### src/rtl/seq_addsub_pkg.sv
// Shared types and helpers for the chunked sequential adder/subtractor.
package seq_addsub_pkg;

    typedef enum logic [1:0] {
        IDLE = 2'd0,
        RUN  = 2'd1,
        DONE = 2'd2
    } state_t;

    // Chunk counter width; never zero even when a single chunk covers the word.
    function automatic int cnt_width(input int nch);
        return (nch > 1) ? $clog2(nch) : 1;
    endfunction

endpackage

### src/rtl/seq_addsub_n_chunk_adder.sv
// Combinational CHUNK-bit ripple adder, time-shared by seq_addsub_n across chunks.
module chunk_adder #(
    parameter int CHUNK = 2
) (
    input  logic [CHUNK-1:0] x,
    input  logic [CHUNK-1:0] y,
    input  logic             cin,
    output logic [CHUNK-1:0] sum,
    output logic             cout,
    output logic             c_msb
);

    logic [CHUNK:0] c;

    assign c[0] = cin;

    generate
        for (genvar gi = 0; gi < CHUNK; gi++) begin : g_bit
            assign sum[gi]  = x[gi] ^ y[gi] ^ c[gi];
            assign c[gi+1]  = (x[gi] & y[gi]) | (c[gi] & (x[gi] ^ y[gi]));
        end
    endgenerate

    assign cout  = c[CHUNK];
    // Carry into the top bit; paired with cout to detect signed overflow.
    assign c_msb = c[CHUNK-1];

endmodule

### src/rtl/seq_addsub_n.sv
// Multi-cycle adder/subtractor: one operand pair per transaction, CHUNK bits per clock, LSB first.
module seq_addsub_n
    import seq_addsub_pkg::*;
#(
    parameter int WIDTH = 8,
    parameter int CHUNK = 2
) (
    input  logic             clk,
    input  logic             rst,
    input  logic             in_valid,
    output logic             in_ready,
    input  logic [WIDTH-1:0] a,
    input  logic [WIDTH-1:0] b,
    input  logic             ci,
    input  logic             sub,
    output logic             out_valid,
    input  logic             out_ready,
    output logic [WIDTH-1:0] s,
    output logic             co,
    output logic             of,
    output logic             busy
);

    localparam int NCH = WIDTH / CHUNK;
    localparam int KW  = cnt_width(NCH);
    localparam logic [KW-1:0] K_LAST = KW'(NCH - 1);

    generate
        if (WIDTH < 2 || CHUNK < 1 || (WIDTH % CHUNK) != 0) begin : g_bad_params
            $error("seq_addsub_n: WIDTH must be >= 2 and a multiple of CHUNK");
        end
    endgenerate

    state_t            state_reg;
    logic [KW-1:0]     k_reg;
    logic              carry_reg;
    logic [WIDTH-1:0]  a_reg;
    logic [WIDTH-1:0]  b_reg;
    logic [CHUNK-1:0]  s_chunk_reg [NCH];
    logic              co_reg;
    logic              of_reg;

    logic [CHUNK-1:0]  a_chunk [NCH];
    logic [CHUNK-1:0]  b_chunk [NCH];
    logic [CHUNK-1:0]  sum_w;
    logic              cout_w;
    logic              c_msb_w;

    generate
        for (genvar gi = 0; gi < NCH; gi++) begin : g_chunk
            assign a_chunk[gi]             = a_reg[gi*CHUNK +: CHUNK];
            assign b_chunk[gi]             = b_reg[gi*CHUNK +: CHUNK];
            assign s[gi*CHUNK +: CHUNK]    = s_chunk_reg[gi];
        end
    endgenerate

    chunk_adder #(
        .CHUNK (CHUNK)
    ) u_chunk_adder (
        .x     (a_chunk[k_reg]),
        .y     (b_chunk[k_reg]),
        .cin   (carry_reg),
        .sum   (sum_w),
        .cout  (cout_w),
        .c_msb (c_msb_w)
    );

    always_ff @(posedge clk or posedge rst) begin
        if (rst) begin
            state_reg <= IDLE;
            k_reg     <= '0;
            carry_reg <= 1'b0;
            a_reg     <= '0;
            b_reg     <= '0;
            co_reg    <= 1'b0;
            of_reg    <= 1'b0;
            for (int i = 0; i < NCH; i++) begin
                s_chunk_reg[i] <= '0;
            end
        end else begin
            case (state_reg)
                IDLE: begin
                    if (in_valid) begin
                        // Subtraction folds into addition: a + ~b + ~borrow.
                        a_reg     <= a;
                        b_reg     <= sub ? ~b : b;
                        carry_reg <= sub ^ ci;
                        k_reg     <= '0;
                        state_reg <= RUN;
                    end
                end
                RUN: begin
                    s_chunk_reg[k_reg] <= sum_w;
                    carry_reg          <= cout_w;
                    if (k_reg == K_LAST) begin
                        co_reg    <= cout_w;
                        of_reg    <= cout_w ^ c_msb_w;
                        k_reg     <= '0;
                        state_reg <= DONE;
                    end else begin
                        k_reg <= k_reg + 1'b1;
                    end
                end
                DONE: begin
                    if (out_ready) begin
                        state_reg <= IDLE;
                    end
                end
                default: state_reg <= IDLE;
            endcase
        end
    end

    assign in_ready  = (state_reg == IDLE);
    assign out_valid = (state_reg == DONE);
    assign busy      = (state_reg == RUN) || (state_reg == DONE);
    assign co        = co_reg;
    assign of        = of_reg;

endmodule
### config.mk
export PLATFORM = ihp-sg13g2
export DESIGN_NAME = seq_addsub_n
export DESIGN_NICKNAME = d
export VERILOG_FILES = /design/src/rtl/seq_addsub_pkg.sv /design/src/rtl/seq_addsub_n_chunk_adder.sv /design/src/rtl/seq_addsub_n.sv
export SDC_FILE = /design/constraint.sdc
export NUM_CORES = 1
export LEC_CHECK = 0
export ABC_AREA = 1
export BUFFER_PORTS_ARGS = -buffer_cell sg13g2_buf_4
export CORE_MARGIN = 24
export CORE_UTILIZATION = 49
export DETAILED_ROUTE_END_ITERATION = 8
export GPL_TIMING_DRIVEN = 0
export PLACE_DENSITY = 0.84
export SKIP_CTS_REPAIR_TIMING = 1
export SKIP_LAST_GASP = 1
export SLEW_MARGIN = 20
export SYNTH_ARGS = -nofsm -noshare
export SYNTH_HDL_FRONTEND = slang
export SYNTH_SLANG_ARGS = --single-unit
### constraint.sdc
create_clock -name clk -period 0.96 [get_ports clk]
set_input_delay 0.096 -clock clk [delete_from_list [all_inputs] [get_ports clk]]
set_output_delay 0.096 -clock clk [all_outputs]
set_load 0.05 [all_outputs]
==> results of run 1 <==
==> worst reg2reg max path, delay by kind of cell, from the launching register on <==
family                    cells  stage delay (ns)
and+or+nand+nor               6             0.44
xor gates and xnor gates      1             0.17
DFF                           1             0.22
buffers and inverters         2             0.14
AOI/OAI and AO/OA             1             0.12
==> through the flow <==
stage | cells | instance area, um^2 | setup TNS, ns | hold WS, ns | total power [uW]
after CTS | 232 | 3550 | -3.40 | 0.0288 | 6140
after detailed placement | 216 | 3370 | -3.49 | 0.258 | 5390
after floorplan | 173 | 2820 | -0.138 | 0.178 | 4630
after global routing | 239 | 3680 | -3.15 | 0.0199 | 6700
after global placement | 206 | 3300 | -4.90 | 0.257 | 5290
final | 239 | 3680 | -1.98 | 0.0336 | 6320
==> cells by family after synthesis <==
family / Yosys count / synth area share [%]
and+or+nand+nor: 72 / 21.1
DFF: 31 / 54.2
AOI/OAI and AO/OA: 29 / 9.71
buffers and inverters: 24 / 5.38
xor gates and xnor gates: 11 / 5.70
muxes: 6 / 3.89
==> area by class of cell <==
type | instances | area (um^2)
Clock buffer | 15 | 174
Fill cell | 277 | 1730
Clock inverter | 1 | 5.44
Buffer | 4 | 49.0
Multi-Input combinational cell | 118 | 1160
Sequential cell | 31 | 1530
Timing Repair Buffer | 50 | 650
Inverter | 20 | 123
==> metal layers <==
| metal | part of all wire [%] | routed length, um | track usage, % | vias up |
|---|---|---|---|---|
| Metal3 | 45 | 2340 | 7.46 | 26 |
| Metal5 | 0 | 0 | 0 | - |
| Metal1 | - | - | - | 705 |
| Metal4 | 2.7 | 139 | 0 | 0 |
| Metal2 | 53 | 2760 | 12.1 | 538 |
==> placed cells by master, fill, tap and decap left out <==
| master | instances |
|---|---|
| buf_8 | 3 |
| nor2b_1 | 2 |
| a21oi_1 | 9 |
| inv_4 | 1 |
| nor2_1 | 12 |
| nand3_1 | 8 |
| mux2_1 | 6 |
| a22oi_1 | 2 |
| nor2_2 | 11 |
| a21oi_2 | 1 |
| dfrbpq_2 | 4 |
| nand2b_2 | 2 |
| xor2_1 | 1 |
| inv_2 | 5 |
| nand2_1 | 32 |
| buf_4 | 44 |
| nor2b_2 | 1 |
| nand2_2 | 4 |
| buf_1 | 20 |
| xnor2_1 | 10 |
| buf_2 | 2 |
| inv_1 | 15 |
| dfrbpq_1 | 27 |
| o21ai_1 | 17 |
==> report_power, final <==
part           internal (uW)  switching (uW)  total, uW
Combinational           1120            1580       2700
Sequential              2620             259       2880
Clock                    415             316        732
==> how the worst max path moves through the flow <==
stage               slack (ns)          endpoint  cells past startpoint
detailed placement       -0.20  s[3]$_DFFE_PP0P_                     11
global placement         -0.17  s[7]$_DFFE_PP0P_                     11
CTS                      -0.21  s[3]$_DFFE_PP0P_                     11
finish                   -0.23  s[3]$_DFFE_PP0P_                     10
floorplan                -0.03  s[1]$_DFFE_PP0P_                     10
global route             -0.34  s[3]$_DFFE_PP0P_                     11
==> impl_results.md, run 1 <==
- Status: finished, violations left
- Failing checks: negative setup slack
- Post-Synthesis Cell Area: 2800 um^2
- Seq/Total Area, Yosys: 54.2%
- Number of global-route vias before repair: 1369
- Max-fanout violation count: 0
- CTS tree: built
- Hpwl dp: 4050 um
- Hold WC Path Type: in -> reg
- Worst Skew: 0.00446 ns
- CTS root buf: buf_4
- Yosys cell types: 21
- Dominant synthesized flop cell: dfrbpq_1
- Power Density: 1720 nW/um^2
- # clock sinks: 31
- Place WS: -0.201 ns
- Initial DRC Count: 65
- Drt first pass iters: 4
- Synth top cells by count: nand2_1 (32), dfrbpq_1 (31), nor2_1 (17), o21ai_1 (17), inv_1 (15)
- Maximum clock path buffer count: 2
- P_leak: 0.130 uW
- Most numerous cell in the Yosys netlist: nand2_1
- Ant. Diodes: 0
- Buffers on Ports: 33
- Nets@finish: 256
- Crit path max-delay cell type: dfrbpq_2
- Unrepaired setup endpoints after global routing: yes
- Largest net degree at the start of global routing: 9
- DRT antenna net count: 0
- WL final: 5240 um
- Initial antenna violation count: 0
- DRC violations left: 0
- CP max FO: 5
- Final hold viol count: 0
- FMAX: 838 MHz
- RR Endpoint: s[3]$_DFFE_PP0P_
- Skew-Pair Late Insertion Delay: 0.22 ns
- Worst path max stage delay: 0.22 ns
- FF-to-FF Start: k_reg[0]$_DFFE_PP0P_
- Min Tclk post-route: 1.19 ns
- Dominant cell type by area after synthesis: dfrbpq_1
- Share of post-route cells with drive strength above 1: 32.6%
- CP startpoint kind: flop
- Vias: 1269
- Clock transition at the registers of the reported paths: 0.04 ns
- First-pass GRT wire length: 8100 um
- Top post-synthesis cells by area: dfrbpq_1 (54%), nand2_1 (8.3%), o21ai_1 (5.5%), xnor2_1 (5.2%), nor2_1 (4.4%)
- GRT Residual Overflow: 0
- Hold path start: out_ready
- Worst-case reg-to-reg path depth: 10
- Worst Path Arrival: 1.30 ns
- Warning count from the yosys run: 1
- Critical path type: reg -> reg
- DR vias/cell: 5.31
- Tcrit/Tclk final: 124%
- Clock buffers created by TritonCTS: 9
- Worst Tran Pin Value: 0.237 ns
- Crit path launch: k_reg[0]$_DFFE_PP0P_
- Critical path data required time: 1.06 ns
- Post-synth top area share: 54.2%
- Fin worst setup slack: -0.234 ns
- Routability cong.: 0.498
- Seq cells post-synth: 31
- CP Buf/Inv Count: 2
- Synthesis-to-layout area growth: 31.5%
- CP Cell Sequence: buf_8, nor2_2, inv_2, o21ai_1, nor2b_2, nand2b_2, nand2_2, xnor2_1, nand2_1, nand2_1
- Hold Path End: state_reg[1]$_DFFE_PP0P_
- Die Wd: 124 um
- DIE HEIGHT: 124 um
- H-tree depth: 3
- Cell family with most CP delay: simple AND/OR/NAND/NOR gates
- Final Util: 68.1%
- Total GRT Usage: 4.75%
- CP endpoint kind: flop
- R2r setup slk: -0.23 ns
- Hold Path Stages: 2
- Rows: 19
- # Taps: 0
- Syn_nets: 195
- Gate Count Post-Synth: 173
- Die area: 15300 um^2
- Relative slew margins: 90.5%
- Peak VDD IR: 10800 uV
- Placeable core area: 5410 um^2
- Maxcap violations: 0
- Top cell by count, worst path: nand2_1
- WL per Instance: 21.9 um
- Endpoints failing setup: 11
- IO Pins: 35
- Syn_area_per_cell: 16.2 um^2
- Fin. max-slew vios: 0
- Starting Density: 51.8%
No activity file was read; power rests on OpenSTA's default activity.
==> run 2, diff against run 1 <==
--- a/config.mk
+++ b/config.mk
@@ -11,7 +11,9 @@
 export CORE_UTILIZATION = 49
 export DETAILED_ROUTE_END_ITERATION = 8
 export GPL_TIMING_DRIVEN = 0
+export HOLD_SLACK_MARGIN = 0.15
 export PLACE_DENSITY = 0.84
+export REMOVE_ABC_BUFFERS = 1
 export SKIP_CTS_REPAIR_TIMING = 1
 export SKIP_LAST_GASP = 1
 export SLEW_MARGIN = 20
==> impl_results.md, run 2 (synthesized netlist as in run 1, its figures left out) <==
- Final hold viol count: 0 (unchanged)
- CTS tree: built (unchanged)
- Hold WC Path Type: in -> reg (unchanged)
- Fin worst setup slack: -0.235 ns (was -0.234 ns)
- Cell count after placement: 215 (was 216)
- Total power: 6400 uW (was 6320 uW)
- Crit path max-delay cell type: dfrbpq_2 (unchanged)
- Power Density: 1600 nW/um^2 (was 1720 nW/um^2)
- Post-route cell area: 3990 um^2 (was 3680 um^2)
- Hpwl dp: 3870 um (was 4050 um)
- WL per Instance: 20.4 um (was 21.9 um)
- First-pass GRT wire length: 8040 um (was 8100 um)
- FMAX: 837 MHz (was 838 MHz)
- Tcrit/Tclk final: 124% (about the same)
- Critical path type: reg -> reg (unchanged)
- Failing checks: negative setup slack (unchanged)
- Initial DRC Count: 83 (was 65)
- CP Buf/Inv Count: 3 (was 2)
- Top cell by count, worst path: nand2_1 (unchanged)
- Initial antenna violation count: 0 (unchanged)
- # Taps: 0 (unchanged)
- CP Cell Sequence: buf_8, buf_1, nand3_1, nand2_1, nor2_2, nand2_2, a21oi_2, inv_2, xnor2_1, nand2_1, nand2_1 (was buf_8, nor2_2, inv_2, o21ai_1, nor2b_2, nand2b_2, nand2_2, xnor2_1, nand2_1, nand2_1)
- Finished Layout Cells: 261 (was 239)
- Share of post-route cells with drive strength above 1: 29.5% (was 32.6%)
- Unrepaired setup endpoints after global routing: yes (unchanged)
- Clock transition at the registers of the reported paths: 0.04 ns (about the same)
- Maximum clock path buffer count: 2 (unchanged)
- Worst Skew: 0.00707 ns (was 0.00446 ns)
- Worst Tran Pin Value: 0.229 ns (was 0.237 ns)
- Buffers on Ports: 34 (was 33)
- Drt first pass iters: 4 (unchanged)
- Final hold slack: 0.166 ns (was 0.0336 ns)
- DIE HEIGHT: 124 um (unchanged)
- Relative slew margins: 90.9% (was 90.5%)
- Largest net degree at the start of global routing: 9 (unchanged)
- Worst path max stage delay: 0.23 ns (was 0.22 ns)
- DRT antenna net count: 0 (unchanged)
- GRT Residual Overflow: 0 (unchanged)
- CP max FO: 4 (was 5)
- Rows: 19 (unchanged)
- Placeable core area: 5410 um^2 (unchanged)
- Endpoints failing setup: 12 (was 11)
- Routability cong.: 0.496 (was 0.498)
- CTS root buf: buf_4 (unchanged)
- Clock buffers created by TritonCTS: 9 (unchanged)
- Fin. max-slew vios: 0 (unchanged)
- Cell family with most CP delay: simple AND/OR/NAND/NOR gates (unchanged)
- # clock sinks: 31 (unchanged)
- CP endpoint kind: flop (unchanged)
- Maxcap violations: 0 (unchanged)
- Ant. Diodes: 0 (unchanged)
- Worst Path Arrival: 1.29 ns (was 1.30 ns)
- Die area: 15300 um^2 (unchanged)
- CP startpoint kind: flop (unchanged)
- Vias: 1402 (was 1269)
- Placed cell area: 3350 um^2 (was 3370 um^2)
- Nets@finish: 284 (was 256)
- Total GRT Usage: 4.75% (unchanged)
- Critical path data required time: 1.06 ns (about the same)
- Starting Density: 51.8% (unchanged)
- Peak VDD IR: 16800 uV (was 10800 uV)
- DRC violations left: 0 (unchanged)
- WL final: 5320 um (was 5240 um)
- Most frequent cells in the layout: buf_4 (44), nand2_1 (30), dfrbpq_1 (29) (was buf_4 (44), nand2_1 (32), dfrbpq_1 (27))
- P_leak: 0.124 uW (was 0.130 uW)
- Status: finished, violations left (unchanged)
- Max-fanout violation count: 0 (unchanged)
- Number of global-route vias before repair: 1331 (was 1369)
- Min Tclk post-route: 1.19 ns (about the same)
- IO Pins: 35 (unchanged)
- H-tree depth: 3 (unchanged)
- Die Wd: 124 um (unchanged)
- Fillers: 230 (was 277)
- DR vias/cell: 5.37 (was 5.31)
- Commonest non-fill, non-tap cell in the layout: buf_4 (unchanged)
- Skew-Pair Late Insertion Delay: 0.22 ns (about the same)
- Synthesis-to-layout area growth: 42.5% (was 31.5%)
- Final Util: 73.8% (was 68.1%)
[run 2: worst min-delay path, delay by kind of cell]
kind            cells  cell delay [ns]
buf+inv             1             0.06
xor+xnor            1             0.07
compound gates      2             0.13
[run 2: final timing paths]
path	from	end	slack, ns	cells past startpoint
worst max-delay path	k_reg[1]$_DFFE_PP0P_	s[3]$_DFFE_PP0P_	-0.23	11
worst min-delay path	ci	carry_reg$_DFFE_PP0P_	0.17	4
worst max register to register	k_reg[1]$_DFFE_PP0P_	s[3]$_DFFE_PP0P_	-0.23	11
worst min register to register	b_reg[6]$_DFFE_PP0P_	b_reg[6]$_DFFE_PP0P_	0.29	2
max in group asynchronous	rst	b_reg[4]$_DFFE_PP0P_	0.18	5
min in group asynchronous	rst	state_reg[1]$_DFFE_PP0P_	0.23	3
[run 2: final cells by class]
type	count	area (um^2)	share of cell area, %
repair buffers	82	1050	26.4
clock buffers	9	131	3.27
multi-input cells	118	1150	28.9
flip-flops and latches	31	1520	38.1
clock inverters	1	5.44	0.136
inverters	20	127	3.18
[run 2: layer usage]
| layer | routed length (um) | GRT usage, % | vias to the layer above | share of wire (%) |
|---|---|---|---|---|
| Metal5 | 0 | 0 | - | 0 |
| Metal4 | 183 | 0 | 0 | 3.4 |
| Metal3 | 2360 | 7.50 | 37 | 44 |
| Metal2 | 2780 | 12.0 | 606 | 52 |
| Metal1 | - | - | 759 | - |
[run 2: where the power goes]
part | total [uW] | switching [uW] | internal [uW]
Sequential | 2880 | 258 | 2620
Combinational | 2890 | 1660 | 1230
Clock | 634 | 289 | 345
[run 2: per-stage QoR]
stage / setup slack, ns / setup TNS (ns)
6_report: -0.235 / -2.20
5_1_grt: -0.340 / -3.47
4_1_cts: -0.332 / -4.25
3_5_place_dp: -0.312 / -3.96
3_3_place_gp: -0.292 / -10.30
2_1_floorplan: -0.553 / -9.57
